===== src/rtl/uart_rx_deserializer_if.sv =====
// Receive-side bundle for the host-link UART: serial line in, byte stream
// out on valid/ready, plus error pulses and busy status.
interface uart_rx_deserializer_if;
  logic       rx;
  logic [7:0] out_data;
  logic       out_valid;
  logic       out_ready;
  logic       framing_err;
  logic       overrun;
  logic       busy;

  // master: the receiver, which sources the byte stream
  modport master (
    input  rx,
    input  out_ready,
    output out_data,
    output out_valid,
    output framing_err,
    output overrun,
    output busy
  );

  // slave: the line driver and byte consumer
  modport slave (
    output rx,
    output out_ready,
    input  out_data,
    input  out_valid,
    input  framing_err,
    input  overrun,
    input  busy
  );
endinterface


===== src/rtl/uart_rx_deserializer.sv =====
// 8N1 UART receiver: majority-voted mid-bit sampling, one-byte holding
// register on valid/ready, framing-error and overrun pulses.
module uart_rx_deserializer #(
  parameter int CLKS_PER_BIT = 434
) (
  input  logic                   i_clk,
  input  logic                   i_rst_n,
  uart_rx_deserializer_if.master io_bus
);

  localparam int H  = CLKS_PER_BIT / 2;
  localparam int CW = $clog2(CLKS_PER_BIT);
  localparam logic [CW-1:0] C_LAST = CW'(CLKS_PER_BIT - 1);
  localparam logic [CW-1:0] C_V0   = CW'(H - 1);
  localparam logic [CW-1:0] C_V1   = CW'(H);
  localparam logic [CW-1:0] C_DEC  = CW'(H + 1);

  typedef enum logic [1:0] {S_IDLE, S_START, S_DATA, S_STOP} state_t;

  state_t        r_state;
  state_t        w_state_nxt;
  logic          r_rx_meta, r_rx_s, r_rx_d;
  logic [CW-1:0] r_cnt;
  logic [2:0]    r_bit_idx;
  logic [7:0]    r_shift;
  logic          r_v0, r_v1;
  logic [7:0]    r_data;
  logic          r_valid, r_ferr, r_ovr, r_busy;
  logic          w_fall, w_dec, w_vote;
  logic          w_clr_cnt, w_clr_idx, w_shift, w_commit, w_ferr;

  always_ff @(posedge i_clk or negedge i_rst_n) begin
    if (!i_rst_n) begin
      r_rx_meta <= 1'b1;
      r_rx_s    <= 1'b1;
      r_rx_d    <= 1'b1;
    end else begin
      r_rx_meta <= io_bus.rx;
      r_rx_s    <= r_rx_meta;
      r_rx_d    <= r_rx_s;
    end
  end

  assign w_fall = r_rx_d & ~r_rx_s;
  assign w_dec  = (r_cnt == C_DEC);
  // Third vote is the live sample at H+1; the first two were captured earlier.
  assign w_vote = (r_v0 & r_v1) | (r_v0 & r_rx_s) | (r_v1 & r_rx_s);

  always_comb begin
    w_state_nxt = r_state;
    w_clr_cnt   = 1'b0;
    w_clr_idx   = 1'b0;
    w_shift     = 1'b0;
    w_commit    = 1'b0;
    w_ferr      = 1'b0;
    case (r_state)
      S_IDLE: begin
        if (w_fall) begin
          w_state_nxt = S_START;
          w_clr_cnt   = 1'b1;
        end
      end
      S_START: begin
        if (w_dec) begin
          if (!w_vote) begin
            w_state_nxt = S_DATA;
            w_clr_idx   = 1'b1;
          end else begin
            w_state_nxt = S_IDLE;
          end
        end
      end
      S_DATA: begin
        if (w_dec) begin
          w_shift = 1'b1;
          if (r_bit_idx == 3'd7) w_state_nxt = S_STOP;
        end
      end
      S_STOP: begin
        // Leave mid stop bit so the next start edge is never missed.
        if (w_dec) begin
          w_state_nxt = S_IDLE;
          w_commit    = w_vote;
          w_ferr      = ~w_vote;
        end
      end
      default: w_state_nxt = S_IDLE;
    endcase
  end

  always_ff @(posedge i_clk or negedge i_rst_n) begin
    if (!i_rst_n) begin
      r_state <= S_IDLE;
      r_busy  <= 1'b0;
    end else begin
      r_state <= w_state_nxt;
      r_busy  <= (w_state_nxt != S_IDLE);
    end
  end

  always_ff @(posedge i_clk or negedge i_rst_n) begin
    if (!i_rst_n) begin
      r_cnt     <= '0;
      r_bit_idx <= '0;
      r_shift   <= '0;
      r_v0      <= 1'b1;
      r_v1      <= 1'b1;
    end else begin
      if (w_clr_cnt)              r_cnt <= '0;
      else if (r_state != S_IDLE) r_cnt <= (r_cnt == C_LAST) ? '0 : r_cnt + 1'b1;
      if (w_clr_idx)    r_bit_idx <= '0;
      else if (w_shift) r_bit_idx <= r_bit_idx + 3'd1;
      if (w_shift)         r_shift <= {w_vote, r_shift[7:1]};
      if (r_cnt == C_V0)   r_v0    <= r_rx_s;
      if (r_cnt == C_V1)   r_v1    <= r_rx_s;
    end
  end

  // Holding register: a commit while full is only accepted if the old byte leaves now.
  always_ff @(posedge i_clk or negedge i_rst_n) begin
    if (!i_rst_n) begin
      r_data  <= '0;
      r_valid <= 1'b0;
      r_ferr  <= 1'b0;
      r_ovr   <= 1'b0;
    end else begin
      r_ferr <= w_ferr;
      r_ovr  <= w_commit & r_valid & ~io_bus.out_ready;
      if (w_commit && (!r_valid || io_bus.out_ready)) begin
        r_data  <= r_shift;
        r_valid <= 1'b1;
      end else if (r_valid && io_bus.out_ready) begin
        r_valid <= 1'b0;
      end
    end
  end

  assign io_bus.out_data    = r_data;
  assign io_bus.out_valid   = r_valid;
  assign io_bus.framing_err = r_ferr;
  assign io_bus.overrun     = r_ovr;
  assign io_bus.busy        = r_busy;

endmodule

===== src/flat_wrapper.sv =====
// flat-port wrapper written by rule: the top's interface ports become plain ports
module uart_rx_deserializer_flat 
#(
  parameter int CLKS_PER_BIT = 434
)
  (i_clk, i_rst_n, io_bus_rx, io_bus_out_ready, io_bus_out_data, io_bus_out_valid, io_bus_framing_err, io_bus_overrun, io_bus_busy);
  uart_rx_deserializer_if io_bus_i ();
  input  logic i_clk;
  input  logic i_rst_n;
  input wire logic [$bits(io_bus_i.rx)-1:0] io_bus_rx;
  input wire logic [$bits(io_bus_i.out_ready)-1:0] io_bus_out_ready;
  output wire logic [$bits(io_bus_i.out_data)-1:0] io_bus_out_data;
  output wire logic [$bits(io_bus_i.out_valid)-1:0] io_bus_out_valid;
  output wire logic [$bits(io_bus_i.framing_err)-1:0] io_bus_framing_err;
  output wire logic [$bits(io_bus_i.overrun)-1:0] io_bus_overrun;
  output wire logic [$bits(io_bus_i.busy)-1:0] io_bus_busy;
  assign io_bus_i.rx = io_bus_rx;
  assign io_bus_i.out_ready = io_bus_out_ready;
  assign io_bus_out_data = io_bus_i.out_data;
  assign io_bus_out_valid = io_bus_i.out_valid;
  assign io_bus_framing_err = io_bus_i.framing_err;
  assign io_bus_overrun = io_bus_i.overrun;
  assign io_bus_busy = io_bus_i.busy;
  uart_rx_deserializer #(.CLKS_PER_BIT(CLKS_PER_BIT)) u_core (.i_clk(i_clk), .i_rst_n(i_rst_n), .io_bus(io_bus_i));
endmodule

===== config.mk =====
export PLATFORM = asap7
export DESIGN_NAME = uart_rx_deserializer_flat
export DESIGN_NICKNAME = d
export VERILOG_FILES = /design/src/rtl/uart_rx_deserializer_if.sv /design/src/rtl/uart_rx_deserializer.sv /design/src/flat_wrapper.sv
export SDC_FILE = /design/constraint.sdc
export NUM_CORES = 1
export LEC_CHECK = 0
export BUFFER_PORTS_ARGS = -buffer_cell BUFx2_ASAP7_75t_R
export CAP_MARGIN = 30
export CORE_UTILIZATION = 35
export CORNER = BC
export CTS_CLUSTER_DIAMETER = 40
export DETAILED_ROUTE_END_ITERATION = 12
export PLACE_DENSITY_LB_ADDON = 0.1
export SYNTH_ARGS = -nofsm -noshare
export SYNTH_HDL_FRONTEND = slang
export SYNTH_SLANG_ARGS = --single-unit

===== constraint.sdc =====
# times in ps, capacitances in fF
create_clock -name i_clk -period 210 [get_ports i_clk]
set_input_delay 10.5 -clock i_clk [delete_from_list [all_inputs] [get_ports i_clk]]
set_output_delay 10.5 -clock i_clk [all_outputs]
set_load 0.5 [all_outputs]

; ---- Word level (Yosys, flattened, before mapping)
; Index checks and enable logic that the tools add are counted.
[word_totals]
memories = 0
reg_bits = 39
inputBits = 4
mem_bits_ro = 0
ramBits = 0
latch_bits = 0
[classes]
multipliers = 0
addsub = 2
div = 0
muxes = 25
magnitude_cmp = 0
bitwise_logic = 11
shifts = 0
n_reduce_logical = 10
eq_ne = 8
[ops]
columns = cell, count
row1 = $eq A9 B8 Y1 const B, 3
row2 = $mux W9, 3
row3 = $mux W1, 13
row4 = $mux W2, 6
row5 = $reduce_bool A2 Y1, 5
row6 = $add A9 B1 Y9 const B, 1
row7 = $eq A9 B9 Y1 const B, 1
row8 = $pmux W2 S4, 1
row9 = $and A1 B1 Y1, 6
row10 = $mux W3, 2
row11 = $eq A2 B2 Y1 const B, 2
row12 = $add A3 B1 Y3 const B, 1
row13 = $eq A3 B3 Y1 const B, 1
row14 = $not A1 Y1, 3
row15 = $eq A2 B1 Y1 const B, 1
row16 = $logic_and A1 B1 Y1, 2
row17 = $logic_not A2 Y1, 1
row18 = $or A1 B1 Y1, 2
row19 = $logic_not A1 Y1, 1
row20 = $logic_or A1 B1 Y1, 1

; ---- Logic depth before layout (Yosys ltp)
; Gate-level depths: netlist of the first run.
[depth]
word_depth = 7
depth_mapped = 5

; ---- Worst setup path before layout of the first run
; No wires, ideal clock.
[synth_timing]
path_type = register to register
startpoint = reg u_core.r_cnt[6]
endpoint = reg u_core.r_valid, in the netlist u_core.io_bus.out_valid
stages_incl_launch_ff = 6
setup_time_ps = 15.1
setup_slack_ps = 18.0
arrival_ps = 176.9
path_cell_list = DFFASRHQNx1 -> OR3x1 -> OR4x2 -> BUFx6f -> OR4x1 -> NAND2x1
[synth_between]
elab_chain_len = 5
elab_cells_between_ends = 6
cone_classes = eq/ne: 1 / mux: 3 / reduce/logical: 2
[synth_lines]
columns = element, line
row1 = "start, declared", uart_rx_deserializer.sv:23  ; logic [CW-1:0] r_cnt;
row2 = "start signal, assigned", uart_rx_deserializer.sv:110  ; else if (r_state != S_IDLE) r_cnt <= (r_cnt == C_LAST) ? '0 : r_cnt + 1'b1;
row3 = $eq A9 B8 Y1 (*), uart_rx_deserializer.sv:45  ; assign w_dec = (r_cnt == C_DEC);
row4 = $mux W1 (*), uart_rx_deserializer.sv:81  ; if (w_dec) begin
row5 = $mux W1 (*), uart_rx_deserializer.sv:56  ; case (r_state)
row6 = $logic_and A1 B1 Y1 (*), uart_rx_deserializer.sv:129  ; if (w_commit && (!r_valid || io_bus.out_ready)) begin
row7 = $mux W1 / $reduce_bool A2 Y1 (equally long branches), --
row8 = "end signal, assigned", uart_rx_deserializer.sv:123  ; r_valid <= 1'b0;
row9 = "end signal, assigned", uart_rx_deserializer.sv:131  ; r_valid <= 1'b1;
row10 = "end signal, assigned", uart_rx_deserializer.sv:133  ; r_valid <= 1'b0;
row11 = "end, declared", uart_rx_deserializer.sv:28  ; logic r_valid, r_ferr, r_ovr, r_busy;
; Mark *: on every way between the ends. The rest lies on a longest branch, timed or not.
; A chain may end at the register's enable or synchronous reset.

; ---- Worst setup path in the final report of the first run
[layout_timing]
startpoint = reg u_core.r_cnt[1]
endpoint = reg u_core.r_cnt[8]
[layout_between]
elab_chain_len = 4
elab_cells_between_ends = 5
cone_classes = add/sub: 1 / eq/ne: 1 / mux: 3
[layout_lines]
columns = element, line
row1 = $add A9 B1 Y9 / $eq A9 B9 Y1 (equally long branches), uart_rx_deserializer.sv:110
row2 = $mux W9 (*) (2 in series), uart_rx_deserializer.sv:110
row3 = $mux W9 (*), uart_rx_deserializer.sv:109  ; if (w_clr_cnt) r_cnt <= '0;
; Mark *: on every way between the ends. The rest lies on a longest branch, timed or not. The select of a mux whose other input is x is not followed.

==> flow_summary.yaml, run 1 <==
synthesis:
  ys_warn_count: 1
  yosysSeqAreaShare: 0.505
  synthFlopType: "DFFASRHQNx1"
  syn_area_per_cell_um2: 0.142
  ys_seq_elements: 39
  yosys.cell_types.count: 27
  ys_async_sr_fraction: 1.00
  synth_cells: 206
  syn_area_um2: 29.2
placement:
  dp_slack_ps: 23.3
  port_buffers: 15
  post-dp-hpwl_um: 388
  dpl.cell_count: 329
  finalWeightedCongestion: 0.529
route:
  drtIter0Drc: 38
  first_pass_iters: 3
  via_per_inst: 5.86
  ant_nets: 0
  wire_per_inst_um: 1.52
  num_vias: 2020
  drc: 0
  wl_um: 525
grt:
  grt_max_degree: 24
  overflow: 0
  grt_pass1_vias: 1820
  grt_pass1_wl_um: 868
  grt.total_usage: 0.0545
setup_path:
  worstPathRequired_ps: 235
  rr_startpoint: "u_core.r_cnt[1]"
  r2r_cells: 4
  crit_type: "reg2reg"
  worstSetupEndpointType: "flop"
  rr_endpoint: "u_core.r_cnt[8]"
  crit_arrival_ps: 218
  r2r_slack_ps: 17
  cp_max_fo: 10
  startpoint_type: "flop"
clocking:
  cts_max_level: 2
  cts-buffers-inserted: 5
  clk_pin_slew_worst_paths_ps: 26
  clock_latency_ps: 39
  cts.sinks: 39
  clockBufferDepth: 2
  cts_root_buf: "BUFx2"
  cts_tree: "done"
  postCtsResizedCells: 0
floorplan:
  core_area_um2: 80.8
  ios: 16
  dieWidth_um: 11.1
  rows: 33
  fp.dieH_um: 11.1
  dieArea_um2: 124
  initial_core_util: 0.362
job:
  max_cap_viol_count: 0
layout:
  finalNonFillerCells: 345
  final_util: 0.442
  area_growth_pct: 22.2
  fin_nets: 282
  n_antenna_cell: 0
  drive_above_1_share: 0.276
  fillers: 438
run_status:
  status: "complete, no violations"
timing:
  fin_ws_ps: 17.3
  period_minus_slack_ps: 193
  fmax_mhz: 5190
  relSlewSlack: 0.788
  rsz0062_at_grt: "no"
  skew_ps: 4.31
  period_share: 0.917
  final_max_slew_viol_count: 0
  hold_viol_final: 0
  worst_slew_pin_slew_ps: 67.9
  setup_violations: 0
  fin_worst_hold_slack_ps: 2.83
  tns_ps: 0
hold_path:
  worstHoldPathCells: 4
  min_from: "io_bus_rx"
  worstHoldPathType: "in2reg"
  whs_endpoint: "u_core.r_rx_meta"
pwr:
  pwr_density_cell_mw_per_mm2: 17700
  p_leak_nw: 17.1
  ir_worst_vdd_mv: 4.52
## stage by stage
step                total power, mW  area, um2
CTS                           0.638       35.7
global placement              0.453       34.3
finish                        0.634       35.7
detailed placement            0.454       34.3
global route                  0.658       35.7
floorplan                     0.408       30.9
## cells in the mapped netlist (3+ instances only)
master	n	area share
NOR2x1	5	0.015
AO31x2	4	0.032
AND3x1	13	0.039
OR4x1	16	0.056
AO21x1	8	0.024
BUFx2	6	0.015
NAND2x1	5	0.015
OA21x2	20	0.070
AND4x1	7	0.024
AOI21x1	3	0.012
OR2x2	3	0.0090
INVx1	41	0.061
AND2x2	4	0.012
OR3x1	20	0.060
DFFASRHQNx1	39	0.51
## power breakdown
group	internal, mW	switching [mW]
Clock	0.0884	0.0933
Sequential	0.211	0.0340
Combinational	0.0910	0.116
Total	0.391	0.243
## what timing repair did
item / 4_1_cts / 5_1_grt
hold buffers: 8 / 0
setup buffers: 0 / 0
hold endpoints to repair: 19 / 0
## worst max-delay path, cell delays in order, from the launching register on
cell	delay, ps
DFFASRHQNx1	68
OR4x1	45
INVx1	25
AO31x2	21
AND3x1	17
## worst max path at each step
stage / from / end / depth (start not counted)
CTS: u_core.r_cnt[1] / u_core.r_cnt[8] / 4
global placement: u_core.r_cnt[1] / u_core.r_cnt[7] / 4
global route: u_core.r_cnt[1] / u_core.io_bus.out_data[5] / 4
floorplan: u_core.r_cnt[6] / u_core.io_bus.out_valid / 5
detailed placement: u_core.r_cnt[1] / u_core.r_cnt[7] / 4
finish: u_core.r_cnt[1] / u_core.r_cnt[8] / 4
## cells in the final DEF (no fill, tap or decap), drive strengths merged
master / synthesis / routed
NAND3: 1 / 1
AO21: 8 / 8
AND5: 1 / 1
DFFASRHQN: 39 / 39
OR2: 3 / 3
AO31: 4 / 4
OR5: 1 / 1
INV: 41 / 42
OAI21: 1 / 1
AND2: 4 / 4
NAND2: 5 / 5
BUF: 8 / 42
AOI21: 3 / 3
OR3: 20 / 20
OR4: 17 / 17
NOR2: 5 / 5
NOR3: 1 / 1
AND4: 7 / 7
OA211: 1 / 1
TIEHI: 1 / 39
AND3: 13 / 13
AOI211: 1 / 1
OA21: 20 / 20
MAJ: 1 / 1
## kinds of logic after synthesis
group | after synthesis | synth area share
simple gates | 78 | 0.253
buf+inv | 49 | 0.0842
flops | 39 | 0.505
compound gates | 38 | 0.152
fa+ha+maj | 1 | 0.00449
other cells | 1 | 0.00150
## registers in the layout (all words and copies together), names as in the netlist
name                       flops
u_core.r_cnt                   9
u_core.io_bus.out_data         8
u_core.r_shift                 8
u_core.r_bit_idx               3
u_core.r_state                 2
u_core.io_bus.busy             1
u_core.io_bus.framing_err      1
u_core.io_bus.out_valid        1
u_core.io_bus.overrun          1
u_core.r_rx_d                  1
u_core.r_rx_meta               1
u_core.r_rx_s                  1
u_core.r_v0                    1
u_core.r_v1                    1
## layer usage
metal / GRT usage / vias to the layer above / routed length, um
M5: 0.0142 / 0 / 11
M2: 0.138 / 1138 / 251
M3: 0.0987 / 64 / 236
M6: 0 / 0 / 0
M7: 0 / - / 0
M1: - / 806 / -
M4: 0.0173 / 12 / 25
## cell type report
class	instances	area, um2	share of cell area
inverters	41	1.79	0.0502
tie cells	39	1.71	0.0477
well taps	66	1.92	0.0539
repair buffers	35	2.73	0.0763
multi-input cells	117	12.0	0.335
flip-flops and latches	39	14.8	0.414
clock buffers	7	0.773	0.0216
clock inverters	1	0.0729	0.00204
(Power assumes the default switching activity.)
==> run 2: changes to the inputs <==
PLACE_DENSITY_LB_ADDON = unset   (was 0.1)
==> flow_summary.yaml, run 2 (synthesis gave the netlist of run 1 again) <==
run_status:
  status: "complete, no violations"
pwr:
  p_leak_nw: 16.9
  p_total_mw: 0.615
  ir_worst_vdd_mv: 5.31
  pwr_density_cell_mw_per_mm2: 17300
setup_path:
  crit_start: "u_core.r_cnt[2]"
  worstPathRequired_ps: 238
  rr_startpoint: "u_core.r_cnt[2]"
  crit_type: "reg2reg"
  crit_arrival_ps: 226
  worstSetupEndpointType: "flop"
  cp_max_fo: 18
  startpoint_type: "flop"
layout:
  fin_area_um2: 35.5
  regArea_um2: 14.8
  largest_reg_flops: 9
  area_growth_pct: 21.3
  final_util: 0.439
  n_antenna_cell: 0
  fin_nets: 280
  finalNonFillerCells: 343
  layout_common_cells: "INVx1 (41), DFFASRHQNx1 (39), TIEHIx1 (39), BUFx2 (26)"
  multi_input_area_um2: 12.0
  regMostFlops: "u_core.r_cnt"
  fillers: 430
  layout_commonest_cell: "INVx1"
  drive_above_1_share: 0.271
placement:
  post-dp-hpwl_um: 394
  place_area_um2: 34.3
  dpl.cell_count: 329
  finalWeightedCongestion: 0.528
  port_buffers: 15
route:
  drtIter0Drc: 32
  drc: 0
  wire_per_inst_um: 1.51
  num_vias: 2069
  ant_nets: 0
  via_per_inst: 6.03
  first_pass_iters: 3
  wl_um: 517
clocking:
  clock_latency_ps: 40
  cts-buffers-inserted: 5
  cts_root_buf: "BUFx2"
  cts_max_level: 2
  cts_tree: "done"
  postCtsResizedCells: 0
  cts.sinks: 39
  clk_pin_slew_worst_paths_ps: 28
  clockBufferDepth: 2
floorplan:
  rows: 33
  core_area_um2: 80.8
  initial_core_util: 0.362
  fp.dieH_um: 11.1
  dieWidth_um: 11.1
  ios: 16
  dieArea_um2: 124
grt:
  grt_pass1_vias: 1862
  grt_max_degree: 40
  globalRoutem3Util: 0.101
  grt_busiest_layer: "M2"
  grt_pass1_wl_um: 856
  overflow: 0
  grt.total_usage: 0.0537
  use_m2: 0.130
  use_m4: 0.0124
timing:
  fmax_mhz: 5050
  period_minus_slack_ps: 198
  final_max_slew_viol_count: 0
  relSlewSlack: 0.594
  period_share: 0.942
  setup_violations: 0
  worst_slew_pin_slew_ps: 130
  tns_ps: 0
  rsz0062_at_grt: "no"
  hold_viol_final: 0
  skew_ps: 3.48
hold_path:
  worstHoldPathType: "in2async"
job:
  max_cap_viol_count: 0
run 2: cell count changes in the layout (fill, tap and decap cells not counted):
| cell | before | now |
|---|---|---|
| INVx4 | 0 | 1 |
| INVx3 | 1 | 0 |
| INVx5 | 0 | 1 |
| BUFx12 | 1 | 0 |
| BUFx2 | 28 | 26 |
run 2: timing repair:
| action | 4_1_cts | 5_1_grt |
|---|---|---|
| hold buffers | 6 | 0 |
| setup buffers | 0 | 0 |
| hold endpoints to repair | 37 | 0 |
run 2: power breakdown:
group / total, mW / internal (mW) / switching (mW)
combinational: 0.211 / 0.0933 / 0.118
clock: 0.162 / 0.0612 / 0.101
sequential: 0.242 / 0.212 / 0.0307
total: 0.615 / 0.366 / 0.249
run 2: routing by layer:
metal / up-vias / wire length, um
M4: 16 / 36
M2: 1156 / 218
M6: 0 / 0
M7: - / 0
M1: 802 / -
M5: 0 / 14
M3: 95 / 246
run 2: worst max-delay path: stages (launching register included):
cell and delay [ps]:
DFFASRHQNx1 60, NAND2x1 9, OR4x2 50, NOR2x1 34, OA211x2 27
run 2: per-stage QoR:
stage	worst slack [ps]	hold slack (ps)
6_report	12.2	0.859
5_1_grt	6.49	0.372
4_1_cts	14.7	0.691
3_5_place_dp	19.6	11.7
3_3_place_gp	20.0	11.7
2_1_floorplan	18.0	-15.3
run 2: final timing paths:
check	end	slack [ps]	depth (start not counted)
worst min register to register	u_core.r_rx_s	32	1
worst max register to register	u_core.r_bit_idx[0]	12	4
max in group asynchronous	u_core.r_rx_d	154	2
worst max-delay path	u_core.r_bit_idx[0]	12	4
worst min-delay path	u_core.io_bus.out_data[4]	0.9	2
min in group i_clk	u_core.r_rx_meta	2	4
run 2: final cells by class:
type / count / area share
Timing Repair Buffer: 33 / 0.0727
Clock inverter: 2 / 0.00534
Clock buffer: 6 / 0.0152
Sequential cell: 39 / 0.417
Tie cell: 39 / 0.0481
Tap cell: 66 / 0.0543
Multi-Input combinational cell: 117 / 0.337
Inverter: 41 / 0.0506
